--- config.mk ---
export PLATFORM = ihp-sg13g2
export DESIGN_NAME = rapcla_pipe_v
export DESIGN_NICKNAME = d
export VERILOG_FILES = /design/src/rtl/rapcla_pkg.sv /design/src/rtl/rapcla_core_v.sv /design/src/rtl/rapcla_pipe_v.sv
export SDC_FILE = /design/constraint.sdc
export NUM_CORES = 1
export LEC_CHECK = 0
export BUFFER_PORTS_ARGS = -buffer_cell sg13g2_buf_1
export CAP_MARGIN = 0
export CORE_ASPECT_RATIO = 1.75
export CORE_MARGIN = 20
export CORE_UTILIZATION = 50
export DETAILED_ROUTE_END_ITERATION = 8
export MAX_ROUTING_LAYER = Metal4
export PLACE_DENSITY_LB_ADDON = 0.05
export SETUP_SLACK_MARGIN = 0.2
export SYNTH_ARGS = -nofsm -noshare
export SYNTH_HDL_FRONTEND = slang
export SYNTH_HIERARCHICAL = 1
export SYNTH_SLANG_ARGS = --single-unit
--- constraint.sdc ---
create_clock -name CLK -period 3.26 [get_ports CLK]
set_input_delay 0.978 -clock CLK [delete_from_list [all_inputs] [get_ports CLK]]
set_output_delay 0.978 -clock CLK [all_outputs]
set_load 0.01 [all_outputs]
--- src/rtl/rapcla_pkg.sv ---
// Shared RAPCLA definitions: group count, parameter legality check, result bundle layout.
// Bundle is {err_flag, cout, sum[SIZE-1:0]}, so it is SIZE+2 bits wide.
`define RAPCLA_CHECK_PARAMS(SZ, GS, WIN, STG) \
  if (((SZ) % (GS)) != 0 || (WIN) < 1 || (WIN) > (GS) || (STG) < 1 || (STG) > 4) begin : g_bad_params \
    $error("rapcla: illegal SIZE/GROUPSIZE/WINDOW/STAGES combination"); \
  end

package rapcla_pkg;

  function automatic int calc_ng(input int size, input int groupsize);
    return size / groupsize;
  endfunction

  function automatic int res_w(input int size);
    return size + 2;
  endfunction

  function automatic int cout_bit(input int size);
    return size;
  endfunction

  function automatic int err_bit(input int size);
    return size + 1;
  endfunction

endpackage

--- src/rtl/rapcla_core_v.sv ---
// Combinational approximate CLA: per-group exact or window-speculated carry, plus exact reference sum.
// Zero latency, no flow control.
module rapcla_core_v
  import rapcla_pkg::*;
#(
  parameter int SIZE      = 16,
  parameter int GROUPSIZE = 8,
  parameter int WINDOW    = 4,
  localparam int NG       = calc_ng(SIZE, GROUPSIZE)
) (
  input  logic [SIZE-1:0] a,
  input  logic [SIZE-1:0] b,
  input  logic            cin,
  input  logic [NG-1:0]   rcon,
  output logic [SIZE-1:0] approx_sum,
  output logic            approx_cout,
  output logic [SIZE-1:0] exact_sum,
  output logic            exact_cout
);

  logic                 carry;
  logic [GROUPSIZE:0]   gsum;
  logic [WINDOW:0]      wsum;

  // Speculated carry ignores everything below the window: carry-in to the window is taken as 0.
  always_comb begin
    carry      = cin;
    gsum       = '0;
    wsum       = '0;
    approx_sum = '0;
    for (int g = 0; g < NG; g++) begin
      gsum = {1'b0, a[g*GROUPSIZE +: GROUPSIZE]} + {1'b0, b[g*GROUPSIZE +: GROUPSIZE]}
           + {{GROUPSIZE{1'b0}}, carry};
      wsum = {1'b0, a[g*GROUPSIZE+GROUPSIZE-WINDOW +: WINDOW]}
           + {1'b0, b[g*GROUPSIZE+GROUPSIZE-WINDOW +: WINDOW]};
      approx_sum[g*GROUPSIZE +: GROUPSIZE] = gsum[GROUPSIZE-1:0];
      carry = rcon[g] ? wsum[WINDOW] : gsum[GROUPSIZE];
    end
    approx_cout = carry;
  end

  assign {exact_cout, exact_sum} = {1'b0, a} + {1'b0, b} + {{SIZE{1'b0}}, cin};

endmodule

--- src/rtl/rapcla_pipe_v.sv ---
// Pipelined approximate adder with error monitor; latency STAGES cycles, 1 result/cycle.
// Valid/ready on both sides; a stalled stage holds its bundle, IN_READY drops once the pipe is full.
module rapcla_pipe_v
  import rapcla_pkg::*;
#(
  parameter int SIZE      = 16,
  parameter int GROUPSIZE = 8,
  parameter int WINDOW    = 4,
  parameter int STAGES    = 2,
  parameter int CNTW      = 16,
  localparam int NG       = calc_ng(SIZE, GROUPSIZE)
) (
  input  logic            CLK,
  input  logic            RST_N,
  input  logic            IN_VALID,
  output logic            IN_READY,
  input  logic [SIZE:1]   A,
  input  logic [SIZE:1]   B,
  input  logic            CIN,
  input  logic [NG:1]     APPROXRCON,
  output logic            OUT_VALID,
  input  logic            OUT_READY,
  output logic [SIZE:1]   SUM,
  output logic            COUT,
  output logic            ERR_FLAG,
  input  logic            CLR_CNT,
  output logic [CNTW-1:0] ERR_CNT,
  output logic [CNTW-1:0] OP_CNT
);

  localparam int RW     = res_w(SIZE);
  localparam int COUT_B = cout_bit(SIZE);
  localparam int ERR_B  = err_bit(SIZE);

  `RAPCLA_CHECK_PARAMS(SIZE, GROUPSIZE, WINDOW, STAGES)

  logic [SIZE-1:0]   approx_sum;
  logic [SIZE-1:0]   exact_sum;
  logic              approx_cout;
  logic              exact_cout;
  logic [RW-1:0]     res_in;
  logic [STAGES-1:0] v;
  logic [RW-1:0]     d [STAGES];
  logic [STAGES-1:0] rdy;
  logic              rdy_chain;
  logic              xfer;

  rapcla_core_v #(
    .SIZE      (SIZE),
    .GROUPSIZE (GROUPSIZE),
    .WINDOW    (WINDOW)
  ) u_core (
    .a           (A),
    .b           (B),
    .cin         (CIN),
    .rcon        (APPROXRCON),
    .approx_sum  (approx_sum),
    .approx_cout (approx_cout),
    .exact_sum   (exact_sum),
    .exact_cout  (exact_cout)
  );

  assign res_in = {({approx_cout, approx_sum} != {exact_cout, exact_sum}), approx_cout, approx_sum};

  // A stage can take new data when it is empty or its occupant moves on this cycle.
  always_comb begin
    rdy_chain = OUT_READY;
    rdy       = '0;
    for (int i = STAGES - 1; i >= 0; i--) begin
      rdy_chain = !v[i] || rdy_chain;
      rdy[i]    = rdy_chain;
    end
  end

  always_ff @(posedge CLK) begin
    if (!RST_N) begin
      v <= '0;
      for (int i = 0; i < STAGES; i++) d[i] <= '0;
    end else begin
      if (rdy[0]) begin
        v[0] <= IN_VALID;
        if (IN_VALID) d[0] <= res_in;
      end
      for (int i = 1; i < STAGES; i++) begin
        if (rdy[i]) begin
          v[i] <= v[i-1];
          if (v[i-1]) d[i] <= d[i-1];
        end
      end
    end
  end

  assign IN_READY  = rdy[0];
  assign OUT_VALID = v[STAGES-1];
  assign SUM       = d[STAGES-1][SIZE-1:0];
  assign COUT      = d[STAGES-1][COUT_B];
  assign ERR_FLAG  = d[STAGES-1][ERR_B];
  assign xfer      = OUT_VALID && OUT_READY;

  always_ff @(posedge CLK) begin
    if (!RST_N || CLR_CNT) begin
      OP_CNT  <= '0;
      ERR_CNT <= '0;
    end else if (xfer) begin
      if (OP_CNT != '1) OP_CNT <= OP_CNT + 1'b1;
      if (ERR_FLAG && ERR_CNT != '1) ERR_CNT <= ERR_CNT + 1'b1;
    end
  end

endmodule

==> results_dict.tcl, run 1 <==
set metrics [dict create \
    routed_wl_um 14300 \
    path_class "primary input to flip-flop" \
    grt_max_degree 17 \
    synth_area_um2 7720 \
    worstPathRequired_ns 3.43 \
    yosys.area_share.simple_pct 19.6 \
    syn2layout_area_growth_pct 23.2 \
    arrival_ns 2.97 \
    synth_top_flop_cell "dfrbpq_1" \
    critPathLaunch "B[7]" \
    crit_chain "buf_1 -> xor2_1 -> nand4_1 -> nor2_1 -> a21oi_2 -> a21oi_2 -> o21ai_1 -> a221oi_1 -> a21oi_1 -> xor2_1 -> xor2_1 -> nor4_1 -> nand3_1 -> o21ai_1 -> nand2_1" \
    hold_buffers 0 \
    endpoint "d[0][17]" \
    gp_congestion 0.674 \
    avgSynthCellArea_um2 15.2 \
    worstHoldPathType "flip-flop to flip-flop" \
    synth_comb_area_leader "simple AND/OR/NAND/NOR gates" \
    tns_ns 0 \
    cap_violations 0 \
    cts.sinks 70 \
    synth_commonest_cells "dfrbpq_1, inv_1, nor2_1, xnor2_1, a22oi_1" \
    grt_pass1_vias 3471 \
    antenna_cells 0 \
    ios 92 \
    numCtsBuffers 17 \
    p_per_area_nw_per_um2 262 \
    end_kind "flip-flop" \
    finalSetupViolCount 0 \
    fin_crit_sh_pct 85.6 \
    clk_pin_slew_ns 0.03 \
    dp_hpwl_um 11900 \
    finClkSkew_ns 0.00518 \
    yosysTopAreaCell "dfrbpq_1" \
    final_nets 705 \
    tightest_slew_ns 0.328 \
    dieWidth_um 134 \
    drt_iter0_drc 228 \
    gr-total-overflow 0 \
    critical-path-top-cell-by-count "xor2_1" \
    synth_mux_area_share_pct 0.235 \
    slowest_delay_ns 0.19 \
    taps 0 \
    ctsResizeCount 0 \
    clock_path_buffers 2 \
    h-tree-depth 4 \
    route.detailed.drc 0 \
    cp-start-kind "primary input" \
    drive_above_1_share_pct 4.31 \
    layout_min_cycle_time_ns 2.79 \
    drv_slew 0 \
    io_buffers 91 \
    p_leak_nw 379 \
    num_vias 3600 \
    coreArea_um2 14900 \
    crit_slowest_cell "o21ai_1" \
    ir_drop_v 0.00156 \
    syn_inst 509 \
    rows 42 \
    rr_endpoint "OP_CNT[0]" \
    yosys.cell_types.count 32 \
    rsz0062_at_grt "false" \
    grt_pass1_wl_um 21900 \
    ys_seq_area_share_pct 44.4 \
    grt_use_total_pct 9.97 \
    dp.cells 646 \
    r2r_setup_slack_ns 1.95 \
    root_buffer "buf_8" \
    yosys_warnings 4 \
    viasPerCell 5.35 \
    synth_xor_area_share_pct 13.7 \
    hold_viol 0 \
    postCtsSetupBuffers 0 \
    clk_latency_ns 0.29 \
    die_h_um 204 \
    synth_area_leaders "dfrbpq_1, xnor2_1, xor2_1" \
    die_area_um2 27400 \
    path_max_fanout 5 \
    wl_metal3_um 5270 \
    layout.cells.non_filler 673 \
    drtAntennaViolNets 0 \
    wl_per_cell_um 21.3 \
    drv_fanout 1 \
    r2r_start "OP_CNT[9]" \
    yosysMostFrequentCell "dfrbpq_1" \
    cts_tree "done" \
    antenna_found_initial 0 \
    relSlewSlack_pct 86.9 \
    wl_metal2_um 8670 \
    route.metal4.wl_um 372 \
    start_util_pct 52.0 \
    violations "fanout limit" \
    synth_top_cell_area_share_pct 44.4 \
    clock.fmax_ghz 0.358 \
    rr_worst_depth 5 \
    firstDrtPassIters 4 \
    status "complete, but fails checks" \
    ys_ff_latch 70 \
    synth_compound_area_share_pct 14.5 \
]
## area by class of cell
cell class | instances | area (µm²)
clock inverters | 10 | 54.4
repair buffers | 103 | 748
fillers | 789 | 5350
tie cells | 70 | 508
clock buffers | 17 | 749
flip-flops and latches | 70 | 3430
inverters | 57 | 310
multi-input cells | 346 | 3710
## report_power, final
part / internal, mW / total [mW] / switching, mW
clock: 0.742 / 1.03 / 0.290
combinational: 0.0990 / 0.248 / 0.149
sequential: 1.20 / 1.22 / 0.0116
## worst max-delay path, delay by kind of cell
family,cells,cell delay (ns)
buffers and inverters,1,0.10
AO/OA/AOI/OAI,6,0.81
AND/OR/NAND/NOR,5,0.62
XOR/XNOR,3,0.44
## cell usage in the layout (no fill, tap or decap)
cell type,n
a21oi_2,5
xnor2_1,43
nand2b_1,6
nand3b_1,3
a221oi_1,6
nand3_1,13
nor3_2,3
nor4_2,1
or2_2,2
nand2_1,24
and2_1,8
buf_8,1
nor4_1,7
or2_1,4
a21o_2,1
nor2_1,43
mux2_1,1
nor2b_1,11
o21ai_1,22
or3_1,3
nor3_1,17
xor2_1,30
nand4_1,8
tiehi,70
a21oi_1,31
and3_1,10
buf_1,103
and4_1,2
a21o_1,6
dfrbpq_1,70
a22oi_1,36
buf_16,16
inv_1,67
## how the worst min path moves through the flow
stage | start | to | cells after the start
after floorplan | d[0][17] | d[0][17] | 2
after global placement | d[0][2] | d[0][20] | 2
after detailed placement | d[0][17] | d[0][17] | 2
after CTS | d[0][6] | d[0][24] | 2
after global routing | d[0][2] | d[0][20] | 2
final | d[0][17] | d[0][17] | 2
## stage by stage
step / setup slack [ns] / hold slack [ns] / utilization [%] / total power, mW / cell area [µm²]
after floorplan: 0.572 / 0.261 / - / 1.41 / 8220
after global placement: 0.249 / 0.290 / 58.6 / 1.47 / 8710
after detailed placement: 0.191 / 0.293 / 58.6 / 1.47 / 8710
after CTS: 0.497 / 0.296 / 64.0 / 2.51 / 9510
after global routing: 0.300 / 0.309 / 64.0 / 2.57 / 9510
final: 0.468 / 0.291 / 64.0 / 2.50 / 9510
## state kept, by name (all words and copies together), names as in the netlist
register	cells
ERR_CNT	16
v	2
d	36
OP_CNT	16
## layer usage
metal	track usage, %	part of all wire, %	vias to the layer above
Metal3	9.29	37	84
Metal5	-	0	-
Metal2	20.8	61	1506
Metal4	0.0171	2.6	0
Metal1	-	-	2010
## cell families after synthesis
logic type / count (synthesis)
AND/OR/NAND/NOR: 165
AO/OA/AOI/OAI: 107
buffers and inverters: 92
XOR/XNOR: 73
flip-flops: 70
multiplexers: 1
other: 1
Power figures use the tool's default switching activity.
==> inputs of run 2 (changes only) <==
--- a/config.mk
+++ b/config.mk
@@ -11,7 +11,6 @@
 export CORE_MARGIN = 20
 export CORE_UTILIZATION = 50
 export DETAILED_ROUTE_END_ITERATION = 8
-export MAX_ROUTING_LAYER = Metal4
 export PLACE_DENSITY_LB_ADDON = 0.05
 export SETUP_SLACK_MARGIN = 0.2
 export SYNTH_ARGS = -nofsm -noshare
==> run 2 against run 1 <==
Net effect:
- the flow still finishes with violations (fanout limit)
- highest routed layer unchanged
- via count grew 0.42%
- sequential power is essentially flat
- critical endpoint unchanged
- core utilization is the same
==> results_dict.tcl, run 2 (synthesis results as in run 1) <==
set metrics [dict create \
    die_area_um2 27400 \
    p_per_area_nw_per_um2 262 \
    clock_path_buffers 2 \
    taps 0 \
    dp_hpwl_um 11900 \
    h-tree-depth 4 \
    largest_register_ffs 36 \
    largest_register "d" \
    dieWidth_um 134 \
    layout.cells.non_filler 673 \
    status "complete, but fails checks" \
    io_buffers 91 \
    end_kind "flip-flop" \
    coreArea_um2 14900 \
    route.detailed.drc 0 \
    path_class "primary input to flip-flop" \
    critical_path_buf_inv_count 1 \
    antenna_cells 0 \
    use_metal2_pct 20.7 \
    gp_congestion 0.542 \
    postCtsSetupBuffers 0 \
    antenna_found_initial 0 \
    drtAntennaViolNets 0 \
    final_common_cell "buf_1" \
    grt_pass1_wl_um 21900 \
    layout_min_cycle_time_ns 2.79 \
    rsz0062_at_grt "false" \
    path_max_fanout 5 \
    worstHoldPathType "flip-flop to flip-flop" \
    grt_pass1_vias 3460 \
    finClkSkew_ns 0.00518 \
    hold_viol 0 \
    violations "fanout limit" \
    place_area_um2 8710 \
    num_vias 3615 \
    hold_buffers 0 \
    drt_iter0_drc 203 \
    grt_util_metal4_pct 0.0684 \
    crit_family "compound AO/OA/AOI/OAI gates" \
    tightest_slew_ns 0.325 \
    relSlewSlack_pct 87.0 \
    grt_use_total_pct 7.18 \
    cts.sinks 70 \
    die_h_um 204 \
    cts_tree "done" \
    gr-total-overflow 0 \
    utilization_pct 64.0 \
    numCtsBuffers 17 \
    viasPerCell 5.37 \
    slowest_delay_ns 0.19 \
    ir_drop_v 0.00156 \
    clk_latency_ns 0.29 \
    final_nets 705 \
    critical-path-top-cell-by-count "xor2_1" \
    fin_ws_ns 0.470 \
    start_util_pct 52.0 \
    wl_per_cell_um 21.2 \
    rows 42 \
    largestRegisters "d (36), ERR_CNT (16), OP_CNT (16)" \
    cap_violations 0 \
    grtUsagemetal3_pct 9.31 \
    stdcell_area_um2 9510 \
    worstPathRequired_ns 3.43 \
    p_leak_nw 379 \
    firstDrtPassIters 4 \
    ctsResizeCount 0 \
    crit_slowest_cell "o21ai_1" \
    ios 92 \
    tns_ns 0 \
    pre_cts_ws_ns 0.191 \
    root_buffer "buf_8" \
    arrival_ns 2.96 \
    most-common-layout-cells "buf_1, dfrbpq_1, tiehi" \
    drv_fanout 1 \
    p_total_mw 2.49 \
    clock.fmax_ghz 0.358 \
    drv_slew 0 \
    fin_crit_sh_pct 85.6 \
    hold_ws_ns 0.293 \
    drive_above_1_share_pct 4.31 \
    busiest_layer "Metal2" \
    clk_pin_slew_ns 0.03 \
    grt_max_degree 17 \
    finalSetupViolCount 0 \
    cp-start-kind "primary input" \
    crit_chain "buf_1 -> xor2_1 -> nand4_1 -> nor2_1 -> a21oi_2 -> a21oi_2 -> o21ai_1 -> a221oi_1 -> a21oi_1 -> xor2_1 -> xor2_1 -> nor4_1 -> nand3_1 -> o21ai_1 -> nand2_1" \
    syn2layout_area_growth_pct 23.2 \
    dp.cells 646 \
    routed_wl_um 14300 \
]
## run 2: cell counts in the layout (fill, tap and decap cells not counted)
No cell type changed its count.
## run 2: worst register-to-register path: cells and delay by family, from the launching register on
family | cells | stage delay, ns
xor+xnor | 1 | 0.12
flops | 1 | 0.23
simple gates | 4 | 0.83
## run 2: per-layer routing
layer / share of wire, % / wire [µm]
Metal4: 3.7 / 530
Metal5: 0 / 0
Metal3: 37 / 5280
Metal2: 59 / 8450
## run 2: final timing paths
check             from         to  slack (ns)  depth (start not counted)
max               B[7]   d[0][17]        0.47                         15
min           d[0][17]   d[0][17]        0.29                          2
max reg2reg  OP_CNT[9]  OP_CNT[0]        1.95                          5
min reg2reg   d[0][17]   d[0][17]        0.29                          2
## run 2: report_power, final
part	internal (mW)	total, mW	switching, mW
Clock	0.742	1.03	0.289
Combinational	0.0990	0.246	0.147
Sequential	1.20	1.22	0.0117
## run 2: layout make-up
| type | instances | area [µm²] |
|---|---|---|
| fillers | 789 | 5350 |
| inverters | 57 | 310 |
| multi-input cells | 346 | 3710 |
| tie cells | 70 | 508 |
| repair buffers | 103 | 748 |
| flip-flops and latches | 70 | 3430 |
| clock inverters | 10 | 54.4 |
| clock buffers | 17 | 749 |
==> inputs of run 3 (changes only) <==
--- a/config.mk
+++ b/config.mk
@@ -5,6 +5,7 @@
 export SDC_FILE = /design/constraint.sdc
 export NUM_CORES = 1
 export LEC_CHECK = 0
+export ABC_AREA = 1
 export BUFFER_PORTS_ARGS = -buffer_cell sg13g2_buf_1
 export CAP_MARGIN = 0
 export CORE_ASPECT_RATIO = 1.75
==> run 3 against run 2 <==
Net effect:
- the flow still finishes with violations (fanout limit)
- critical path depth up 10
- worst hold slack worse by 0.010 ns
- non-clock buffer count up 3
- power down 0.15%
- clock power about the same
- global-route usage up 0.059 points
- sequential share of layout area down 0.80 points
- sequential power about the same
==> results_dict.tcl, run 3 <==
set metrics [dict create \
    status "complete, but fails checks" \
    violations "fanout limit" \
    start_util_pct 51.5 \
    cts.sinks 70 \
    synth_top_flop_cell "dfrbpq_1" \
    hold_start "d[0][13]" \
    firstDrtPassIters 4 \
    layout_min_cycle_time_ns 2.83 \
    tns_ns 0 \
    yosys.cell_types.count 30 \
    worstHoldPathType "flip-flop to flip-flop" \
    fin_ws_ns 0.426 \
    ir_drop_v 0.00196 \
    most-common-layout-cells "nand2_1, buf_1, inv_1" \
    grt_use_total_pct 7.24 \
    synth_commonest_cells "nand2_1, inv_1, dfrbpq_1, o21ai_1, nor2_1" \
    drv_fanout 1 \
    critical-path-top-cell-by-count "nand2_1" \
    hold_viol 0 \
    antenna_cells 0 \
    cts_tree "done" \
    avgSynthCellArea_um2 13.2 \
    numCtsBuffers 17 \
    clk_pin_slew_ns 0.03 \
    finClkSkew_ns 0.00625 \
    final_common_cell "nand2_1" \
    ctsResizeCount 0 \
    finalSetupViolCount 0 \
    coreArea_um2 15400 \
    drive_above_1_share_pct 6.38 \
    fill_cells 863 \
    hold_depth 2 \
    gr-total-overflow 0 \
    yosysTopAreaCell "dfrbpq_1" \
    r2r_setup_slack_ns 1.30 \
    synth_top_cell_area_share_pct 43.1 \
    syn_inst 603 \
    largestRegisters "d (36), ERR_CNT (16), OP_CNT (16)" \
    hold_buffers 0 \
    relSlewSlack_pct 87.5 \
    taps 0 \
    ios 92 \
    drtAntennaViolNets 0 \
    clock.fmax_ghz 0.353 \
    yosys_warnings 4 \
    die_h_um 207 \
    num_vias 3846 \
    path_max_fanout 3 \
    rows 43 \
    wl_per_cell_um 18.6 \
    largest_register_ffs 36 \
    crit_slowest_cell "nand4_1" \
    syn2layout_area_growth_pct 22.2 \
    grt_pass1_wl_um 22500 \
    cp-start-kind "primary input" \
    grt_max_degree 17 \
    viasPerCell 5.01 \
    crit_family "simple AND/OR/NAND/NOR gates" \
    p_per_area_nw_per_um2 256 \
    final_nets 800 \
    dieWidth_um 135 \
    drt_iter0_drc 148 \
    drv_slew 0 \
    route.detailed.drc 0 \
    rr_endpoint "ERR_CNT[2]" \
    tightest_slew_ns 0.313 \
    grt_pass1_vias 3677 \
    largest_register "d" \
    synth_area_leaders "dfrbpq_1, nand2_1, inv_1" \
    clock_path_buffers 2 \
    rr_worst_depth 12 \
    postCtsSetupBuffers 0 \
    die_area_um2 28000 \
    synth_area_um2 7960 \
    h-tree-depth 4 \
    path_class "primary input to flip-flop" \
    hold_path_end "d[0][31]" \
    ys_seq_area_share_pct 43.1 \
    routed_wl_um 14300 \
    gp_congestion 0.552 \
    clk_latency_ns 0.29 \
    arrival_ns 3.00 \
    ys_ff_latch 70 \
    io_buffers 91 \
    dp_hpwl_um 12000 \
    r2r_start "ERR_CNT[0]" \
    antenna_found_initial 0 \
    utilization_pct 63.0 \
    rsz0062_at_grt "false" \
    critical_path_buf_inv_count 2 \
    pre_cts_ws_ns 0.177 \
    worstPathRequired_ns 3.42 \
    end_kind "flip-flop" \
    cap_violations 0 \
    yosysMostFrequentCell "nand2_1" \
    fin_crit_sh_pct 86.9 \
    p_leak_nw 397 \
    root_buffer "buf_8" \
    slowest_delay_ns 0.17 \
]
run 3: logic make-up after synthesis:
family | Yosys count | share of synthesized area (%)
and+or+nand+nor | 265 | 27.8
buffers and inverters | 132 | 10.4
xor gates and xnor gates | 41 | 7.48
other | 1 | 0.0912
AOI/OAI and AO/OA | 94 | 11.1
DFF | 70 | 43.1
run 3: cell type report:
| cell class | count | area [µm²] | area share (%) |
|---|---|---|---|
| Timing Repair Buffer | 106 | 769 | 7.91 |
| Sequential cell | 70 | 3430 | 35.3 |
| Tie cell | 70 | 508 | 5.22 |
| Clock inverter | 10 | 54.4 | 0.560 |
| Clock buffer | 17 | 749 | 7.71 |
| Inverter | 95 | 519 | 5.34 |
| Multi-Input combinational cell | 400 | 3700 | 38.0 |
run 3: worst max-delay path by stage:
stage / to / depth (start not counted) / start
finish: d[0][17] / 25 / A[1]
CTS: d[0][17] / 25 / A[1]
global placement: d[0][17] / 25 / A[1]
global route: d[0][17] / 25 / A[1]
floorplan: d[0][17] / 24 / CIN
detailed placement: d[0][17] / 25 / A[1]
run 3: per-layer routing:
layer	global-route usage, %	up-vias	wire length [µm]
Metal5	0	-	0
Metal4	0	0	311
Metal3	9.10	69	5170
Metal2	21.3	1583	8780
Metal1	-	2194	-
run 3: metrics by stage:
step           power, mW  instances  cell area (µm²)  hold slack, ns
6_report            2.49        768             9730           0.283
3_3_place_gp        1.45        741             8920           0.276
4_1_cts             2.51        768             9730           0.284
3_5_place_dp        1.46        741             8920           0.279
2_1_floorplan       1.40        672             8460           0.268
5_1_grt             2.58        768             9730           0.299
run 3: report_power, final:
group	internal, mW	switching (mW)
clock network	0.742	0.295
registers	1.21	0.0100
logic	0.0854	0.151
total	2.03	0.456
run 3: worst reg2reg max path, delay by kind of cell, from the launching register on:
kind,cells,stage delay [ns]
AND/OR/NAND/NOR,11,1.42
flip-flops,1,0.22
buffers and inverters,1,0.19
